--- config.mk ---
export PLATFORM = ihp-sg13g2
export DESIGN_NAME = serial_mag_comp
export DESIGN_NICKNAME = d
export VERILOG_FILES = /design/src/rtl/serial_mag_comp.sv
export SDC_FILE = /design/constraint.sdc
export NUM_CORES = 1
export LEC_CHECK = 0
export BUFFER_PORTS_ARGS = -buffer_cell sg13g2_buf_2
export CORE_AREA = 35 35 98 101
export CTS_CLUSTER_DIAMETER = 200
export DETAILED_ROUTE_END_ITERATION = 6
export DIE_AREA = 0 0 133 136
export GPL_TIMING_DRIVEN = 0
export SYNTH_ARGS = -nofsm -noshare
export SYNTH_HDL_FRONTEND = slang
export SYNTH_SLANG_ARGS = --single-unit
--- constraint.sdc ---
create_clock -name clk -period 1 [get_ports clk]
set_input_delay 0.15 -clock clk [delete_from_list [all_inputs] [get_ports clk]]
set_output_delay 0.15 -clock clk [all_outputs]
set_load 0.01 [all_outputs]
--- src/rtl/serial_mag_comp.sv ---
// serial_mag_comp
//   Bit-serial magnitude comparator for two WIDTH-bit unsigned operands.
//   Operands are captured on an accepted start and scanned MSB-first, one bit
//   per clock. The first bit position where the operands differ decides the
//   relation. That relation is sticky, so lower bits cannot overturn it.
//
//   Build option: define EARLY_TERM_EN to leave SCAN as soon as the relation
//   is decided. Equal operands still scan all WIDTH bits. The G/L values are
//   the same in both builds; only the latency changes.
//
// Ports
//   clk    in   1      clock, rising edge
//   rst    in   1      synchronous reset, active-high
//   start  in   1      request, accepted when start & ready
//   X, Y   in   WIDTH  operands, sampled only on acceptance
//   ready  out  1      able to accept start (IDLE or DONE)
//   busy   out  1      scan in progress
//   done   out  1      one-cycle pulse, G/L valid
//   G      out  1      X > Y (held until the next accepted start)
//   L      out  1      Y > X (held until the next accepted start)

module serial_mag_comp #(
  parameter int WIDTH = 4
) (
  input  logic             clk,
  input  logic             rst,
  input  logic             start,
  input  logic [WIDTH-1:0] X,
  input  logic [WIDTH-1:0] Y,
  output logic             ready,
  output logic             busy,
  output logic             done,
  output logic             G,
  output logic             L
);

  localparam int CW = (WIDTH > 1) ? $clog2(WIDTH) : 1;

  typedef enum logic [1:0] {IDLE, SCAN, DONE} state_e;
  typedef enum logic [1:0] {REL_EQ, REL_GT, REL_LT} rel_e;

  state_e           state_q, state_d;
  rel_e             rel_q,   rel_d;
  logic [CW-1:0]    cnt_q,   cnt_d;
  logic [WIDTH-1:0] xs_q,    xs_d;
  logic [WIDTH-1:0] ys_q,    ys_d;
  logic             g_q,     g_d;
  logic             l_q,     l_d;
  logic             scan_end;

  // Control state is reset. The operand shift registers are data and are
  // always reloaded on acceptance, so they carry no reset.
  always_ff @(posedge clk) begin
    if (rst) begin
      state_q <= IDLE;
      rel_q   <= REL_EQ;
      cnt_q   <= '0;
      g_q     <= 1'b0;
      l_q     <= 1'b0;
    end else begin
      state_q <= state_d;
      rel_q   <= rel_d;
      cnt_q   <= cnt_d;
      g_q     <= g_d;
      l_q     <= l_d;
    end
  end

  always_ff @(posedge clk) begin
    xs_q <= xs_d;
    ys_q <= ys_d;
  end

  always_comb begin
    state_d  = state_q;
    rel_d    = rel_q;
    cnt_d    = cnt_q;
    xs_d     = xs_q;
    ys_d     = ys_q;
    g_d      = g_q;
    l_d      = l_q;
    ready    = 1'b0;
    busy     = 1'b0;
    done     = 1'b0;
    scan_end = 1'b0;

    case (state_q)
      IDLE: begin
        ready = 1'b1;
        if (start) begin
          state_d = SCAN;
          xs_d    = X;
          ys_d    = Y;
          rel_d   = REL_EQ;
          cnt_d   = CW'(WIDTH - 1);
          g_d     = 1'b0;
          l_d     = 1'b0;
        end
      end

      SCAN: begin
        busy = 1'b1;
        // Only the first differing bit (from the MSB down) decides the result.
        if (rel_q == REL_EQ) begin
          if (xs_q[WIDTH-1] && !ys_q[WIDTH-1]) begin
            rel_d = REL_GT;
          end else if (!xs_q[WIDTH-1] && ys_q[WIDTH-1]) begin
            rel_d = REL_LT;
          end
        end
        xs_d  = {xs_q[WIDTH-2:0], 1'b0};
        ys_d  = {ys_q[WIDTH-2:0], 1'b0};
        cnt_d = cnt_q - CW'(1);

        scan_end = (cnt_q == '0);
`ifdef EARLY_TERM_EN
        if (rel_d != REL_EQ) begin
          scan_end = 1'b1;
        end
`endif
        // G/L are registered on the way into DONE so they are valid with done.
        if (scan_end) begin
          state_d = DONE;
          g_d     = (rel_d == REL_GT);
          l_d     = (rel_d == REL_LT);
        end
      end

      DONE: begin
        ready = 1'b1;
        done  = 1'b1;
        if (start) begin
          state_d = SCAN;
          xs_d    = X;
          ys_d    = Y;
          rel_d   = REL_EQ;
          cnt_d   = CW'(WIDTH - 1);
          g_d     = 1'b0;
          l_d     = 1'b0;
        end else begin
          state_d = IDLE;
        end
      end

      default: begin
        state_d = IDLE;
      end
    endcase
  end

  assign G = g_q;
  assign L = l_q;

endmodule

# After elaboration in Yosys (flattened, before gate mapping)
# Index checks and enable logic that the tools add are counted.
[totals]
reg_bits = 16
latch_bits = 0
mem_bits_rw = 0
romBits = 0
inputBits = 11
out_inout_bits = 5
word_cells = 51
n_memories = 0
[classes]
n_addsub = 1
mul = 0
div_mod_pow = 0
n_lt_le_gt_ge = 0
n_eq_ne = 7
n_shift = 0
mux = 24
bitwise_logic = 0
n_reduce_logical = 12
[op_table]
columns = ["op", "n"]
rows = [
  ["$mux 2", 8],
  ["$pmux 4 s2", 2],
  ["$mux 4", 2],
  ["$pmux 2 s2", 2],
  ["$mux 1", 7],
  ["$logic_not 2->1", 3],
  ["$pmux 2 s3", 1],
  ["$eq 2x1->1 const B", 2],
  ["$eq 2x2->1 const B", 2],
  ["$ne 2x2->1 const B", 2],
  ["$pmux 1 s2", 2],
  ["$reduce_and 2->1", 2],
  ["$reduce_and 3->1", 1],
  ["$logic_and 1x1->1", 2],
  ["$logic_not 1->1", 2],
  ["$ne 2x1->1 const B", 1],
  ["$reduce_bool 2->1", 1],
  ["$reduce_or 2->1", 1],
  ["$sub 2x1->2 const B", 1],
]

# Longest topological paths before layout
[depth]
ltp_word = 9
depth_mapped = 5
mapped_depth_nobuf = 5

# Worst setup path before layout
# Ideal clock, no wire load.
[synth_path]
path_kind = "register to register"
from = "register state_q[0]"
to = "register xs_q[3]"
setup_time_ps = 122
arrival_time_ps = 632
slack_ps = 246
stages_incl_launch_ff = 5
path_buffers = 1
path_cell_list = "dfrbpq_1 nor2b_1 buf_2 mux2_1 mux2_1"
[synth_between]
elab_chain_cells = 4
word_cells_on_any_way = 8
[synth_lines]
columns = ["element", "line_no", "source"]
rows = [
  ["from (decl)", "42", "state_e state_q, state_d;"],
  ["from (signal assigned)", "61", "state_q <= state_d;"],
  ["$eq 2x2->1 / $logic_not 2->1 (equally long branches)", "87", "case (state_q)"],
  ["$reduce_or 2->1 (no source line)", "--", ""],
  ["$ne 2x1->1 (no source line) / $reduce_bool 2->1 (equally long branches)", "--", ""],
  ["$reduce_and 2->1 (no source line)", "--", ""],
  ["to (signal assigned)", "70", "xs_q <= xs_d;"],
  ["to (decl)", "45", "logic [WIDTH-1:0] xs_q, xs_d;"],
]
# Several ways; a longest one is shown, not always the timed one.
# A chain may end at the register's enable or synchronous reset.

# Worst setup path in the final report
[layout_path]
from = "register state_q[0]"
to = "register ys_q[3]"
[layout_between]
elab_chain_cells = 4
word_cells_on_any_way = 8
[layout_lines]
columns = ["element", "line_no", "source"]
rows = [
  ["$eq 2x2->1 / $logic_not 2->1 (equally long branches)", "87", ""],
  ["$reduce_or 2->1 (no source line)", "--", ""],
  ["$ne 2x1->1 (no source line) / $reduce_bool 2->1 (equally long branches)", "--", ""],
  ["$reduce_and 2->1 (no source line)", "--", ""],
  ["to (signal assigned)", "71", "ys_q <= ys_d;"],
  ["to (decl)", "46", "logic [WIDTH-1:0] ys_q, ys_d;"],
]
# Several ways; a longest one is shown, not always the timed one.

==> summary.md <==
| Metric | Value |
|---|---|
| Status | completed |
| Via-per-instance ratio | around 4.8 |
| First-pass GRT wire length | approximately 3600 µm |
| Placed Cells | approximately 110 |
| Power Dens Cells | 833.5 mW/mm² |
| CP Class | register to register |
| Most common cell after layout, fill and taps aside | buf_2 |
| Place WS | -0.02036 ns |
| Fin worst setup slack | between 0.1 and 0.15 ns |
| Slowest stage delay, CP | about 0.21 ns |
| Root Buffer | buf_2 |
| Initial Util | 0.3612 |
| Seq. cell area | a little under 800 µm² |
| Number of buffers added on ports | 15 |
| Iteration-0 DRC Markers | 14 |
| R2R depth | 5 |
| All-layer global routing usage | 0.01965 |
| Fmax | 1113 MHz |
| P_int | 1.166 mW |
| Post-DP HPWL | 2072 µm |
| Period utilisation layout | 0.8985 |
| Worst slew pin tran | approximately 0.23 ns |
| CP max stage cell | dfrbpq_1 |
| Minimum period implied by the final worst setup slack | around 0.90 ns |
| Clk slew on worst S/H paths | approximately 0.05 ns |
| Final cell count without fillers | ~120 |
| CP Cell Sequence | nor2b_1 -> buf_2 -> buf_2 -> mux2_1 -> mux2_1 |
| Worst-skew pair later-pin latency | roughly 0.18 ns |
| Pin count of the biggest net entering global routing | 9 |
| VDD IR max | roughly 7.6 mV |
| Area grow syn2layout | 23.91% |
| Sequential-to-total area share from yosys stat | 0.5707 |
| Routed WL per cell | around 21 µm |
| Hold Fails Final Rpt | 0 |
| Final core occ | 0.4475 |
| Diodes inserted | 0 |
| Grt ovf | 0 |
| Nets@finish | around 130 |
| Antenna Nets Post-Route | 0 |
| Avg Cell Area, Syn | around 18 µm² |
| Distinct cells, synth | 20 |
| Vias in the first global route | ~520 |
| Clk pwr share | 0.162 |
| Most frequent cells in the layout | 22 x buf_2, 16 x dfrbpq_1, 16 x tiehi |
| Core box area | approximately 0.0038 mm² |
| Yosys warnings | 1 |
| Die X | ~130 µm |
| Hold Crit Class | primary input to register |
| Final Skew | about 0.0022 ns |
| Sink Count | 16 |
| Ports | 16 |
| Logic pwr share | 0.134 |
| # DRC | 0 |
| DR pass1 iterations | 4 |
| Max clock buf depth | 2 |
| Row Count | 16 |
| Area taken by multi-input logic gates | 531.6 µm² |
| TritonCTS Buffers | 5 |
| Synth Instances | 76 |
| Critical Path AT | 0.97 ns |
| WP data required | 1.07 ns |
| Filler cells | 239 |
| Final Max Slew Viols | 0 |
| Setup crit end kind | register |
| Initial antenna violation count | 0 |
| Well tap count | 0 |
| Routability cong. | around 0.48 |
| Leak pwr | about 140 nW |
| Cell area after synthesis | approximately 0.0014 mm² |
| Max_cap viols | 0 |
| Hold Path Stages | 2 |
| Worst-path fanout max | 8 |
| #FFs+latches synth | 16 |
| Slew headroom | 0.9075 |
| CTS tree | done |
| Flop pwr share | 0.704 |
| Max-fanout violation count | 0 |
| Setup crit start kind | register |
| Pwr Total | between 1 and 1.5 mW |
| Vias after detailed routing | 559 |
| Switching part of the total | 0.1776 |
| Die Ht | about 140 µm |
| Setup slack, reg-to-reg | about 0.10 ns |
| Sw power | around 0.25 mW |
| Number of H-tree levels | 2 |
| Final setup fails | 0 |
| WL final | about 2500 µm |
| RSZ-0062 raised after global routing | false |
| Die ar. | 0.01809 mm² |
| Share of layout cells above drive strength 1 | 0.2241 |
-- cell type report --
type	instances	share of cell area
flip-flops and latches	16	0.4606
multi-input cells	53	0.3124
repair buffers	20	0.1023
tie cells	16	0.06823
clock buffers	5	0.02665
inverters	4	0.01599
plain buffers	2	0.01386
-- kinds of logic (layout without fill, tap and decap cells) --
group	Yosys count	count (layout)	synth area share
XOR/XNOR	1	1	0.01057
AND/OR/NAND/NOR	30	30	0.1889
multiplexers	5	5	0.06606
AO/OA/AOI/OAI	17	17	0.1214
flip-flops	16	16	0.5707
other	1	16	0.005285
buffers and inverters	6	31	0.03699
-- power by group through the flow --
stage / Combinational (mW) / Clock [mW] / Sequential, mW
floorplan: 0.138 / 0 / 1.00
global placement: 0.180 / 0 / 1.01
detailed placement: 0.187 / 0 / 1.01
CTS: 0.188 / 0.240 / 0.999
global route: 0.211 / 0.263 / 1.00
finish: 0.190 / 0.230 / 0.999
-- synthesized netlist by cell type, drive strengths merged --
cell type  instances  area share
or2                2       0.013
nand2              7       0.037
a22oi              4       0.032
nor2b              5       0.033
nand2b             1       0.011
mux2               5       0.066
o21ai              5       0.033
buf                2       0.017
and2               4       0.026
xnor2              1       0.011
tiehi              1      0.0053
a21oi              8       0.057
dfrbpq            16        0.57
inv                4       0.020
nor4               1      0.0079
nor2               8       0.042
nand3b             2       0.018
-- registers in the layout, summed over array words and instances (netlist names) --
signal	count
L	1
G	1
rel_q	2
xs_q	4
state_q	2
ys_q	4
cnt_q	2
-- through the flow --
step,setup TNS [ns],instance area (µm²),hold slack [ns]
floorplan,0,1482,0.2027
global placement,0,1618,0.2735
detailed placement,-0.04567,1633,0.2838
CTS,0,1678,0.1406
global route,0,1702,0.1311
finish,0,1702,0.1459
-- path summary, 6_finish.rpt --
path	start	to
worst min-delay path	rst	G
worst max-delay path	state_q[0]	ys_q[3]
worst max register to register	state_q[0]	ys_q[3]
worst min register to register	cnt_q[1]	state_q[1]
-- per-layer routing --
metal   track usage  wire [µm]  vias up
Metal2      0.04310       1220      219
Metal4            0         45        0
Metal3      0.03615       1208        6
Metal5            0          0        -
Metal1            -          -      334
-- worst max-delay path: cells and delay by family (launching register included) --
kind / cells / cell delay [ns]
buffers and inverters: 2 / 0.23
DFF: 1 / 0.21
muxes: 2 / 0.29
and+or+nand+nor: 1 / 0.06
-- what timing repair did --
| item | in CTS | in global routing |
|---|---|---|
| hold endpoints to repair | 0 | 0 |
| hold buffers | 0 | 0 |
| gates resized for setup | 0 | 1 |
| setup endpoints to repair | 0 | 9 |
| setup buffers | 0 | 3 |
No activity file was read; power rests on OpenSTA's default activity.
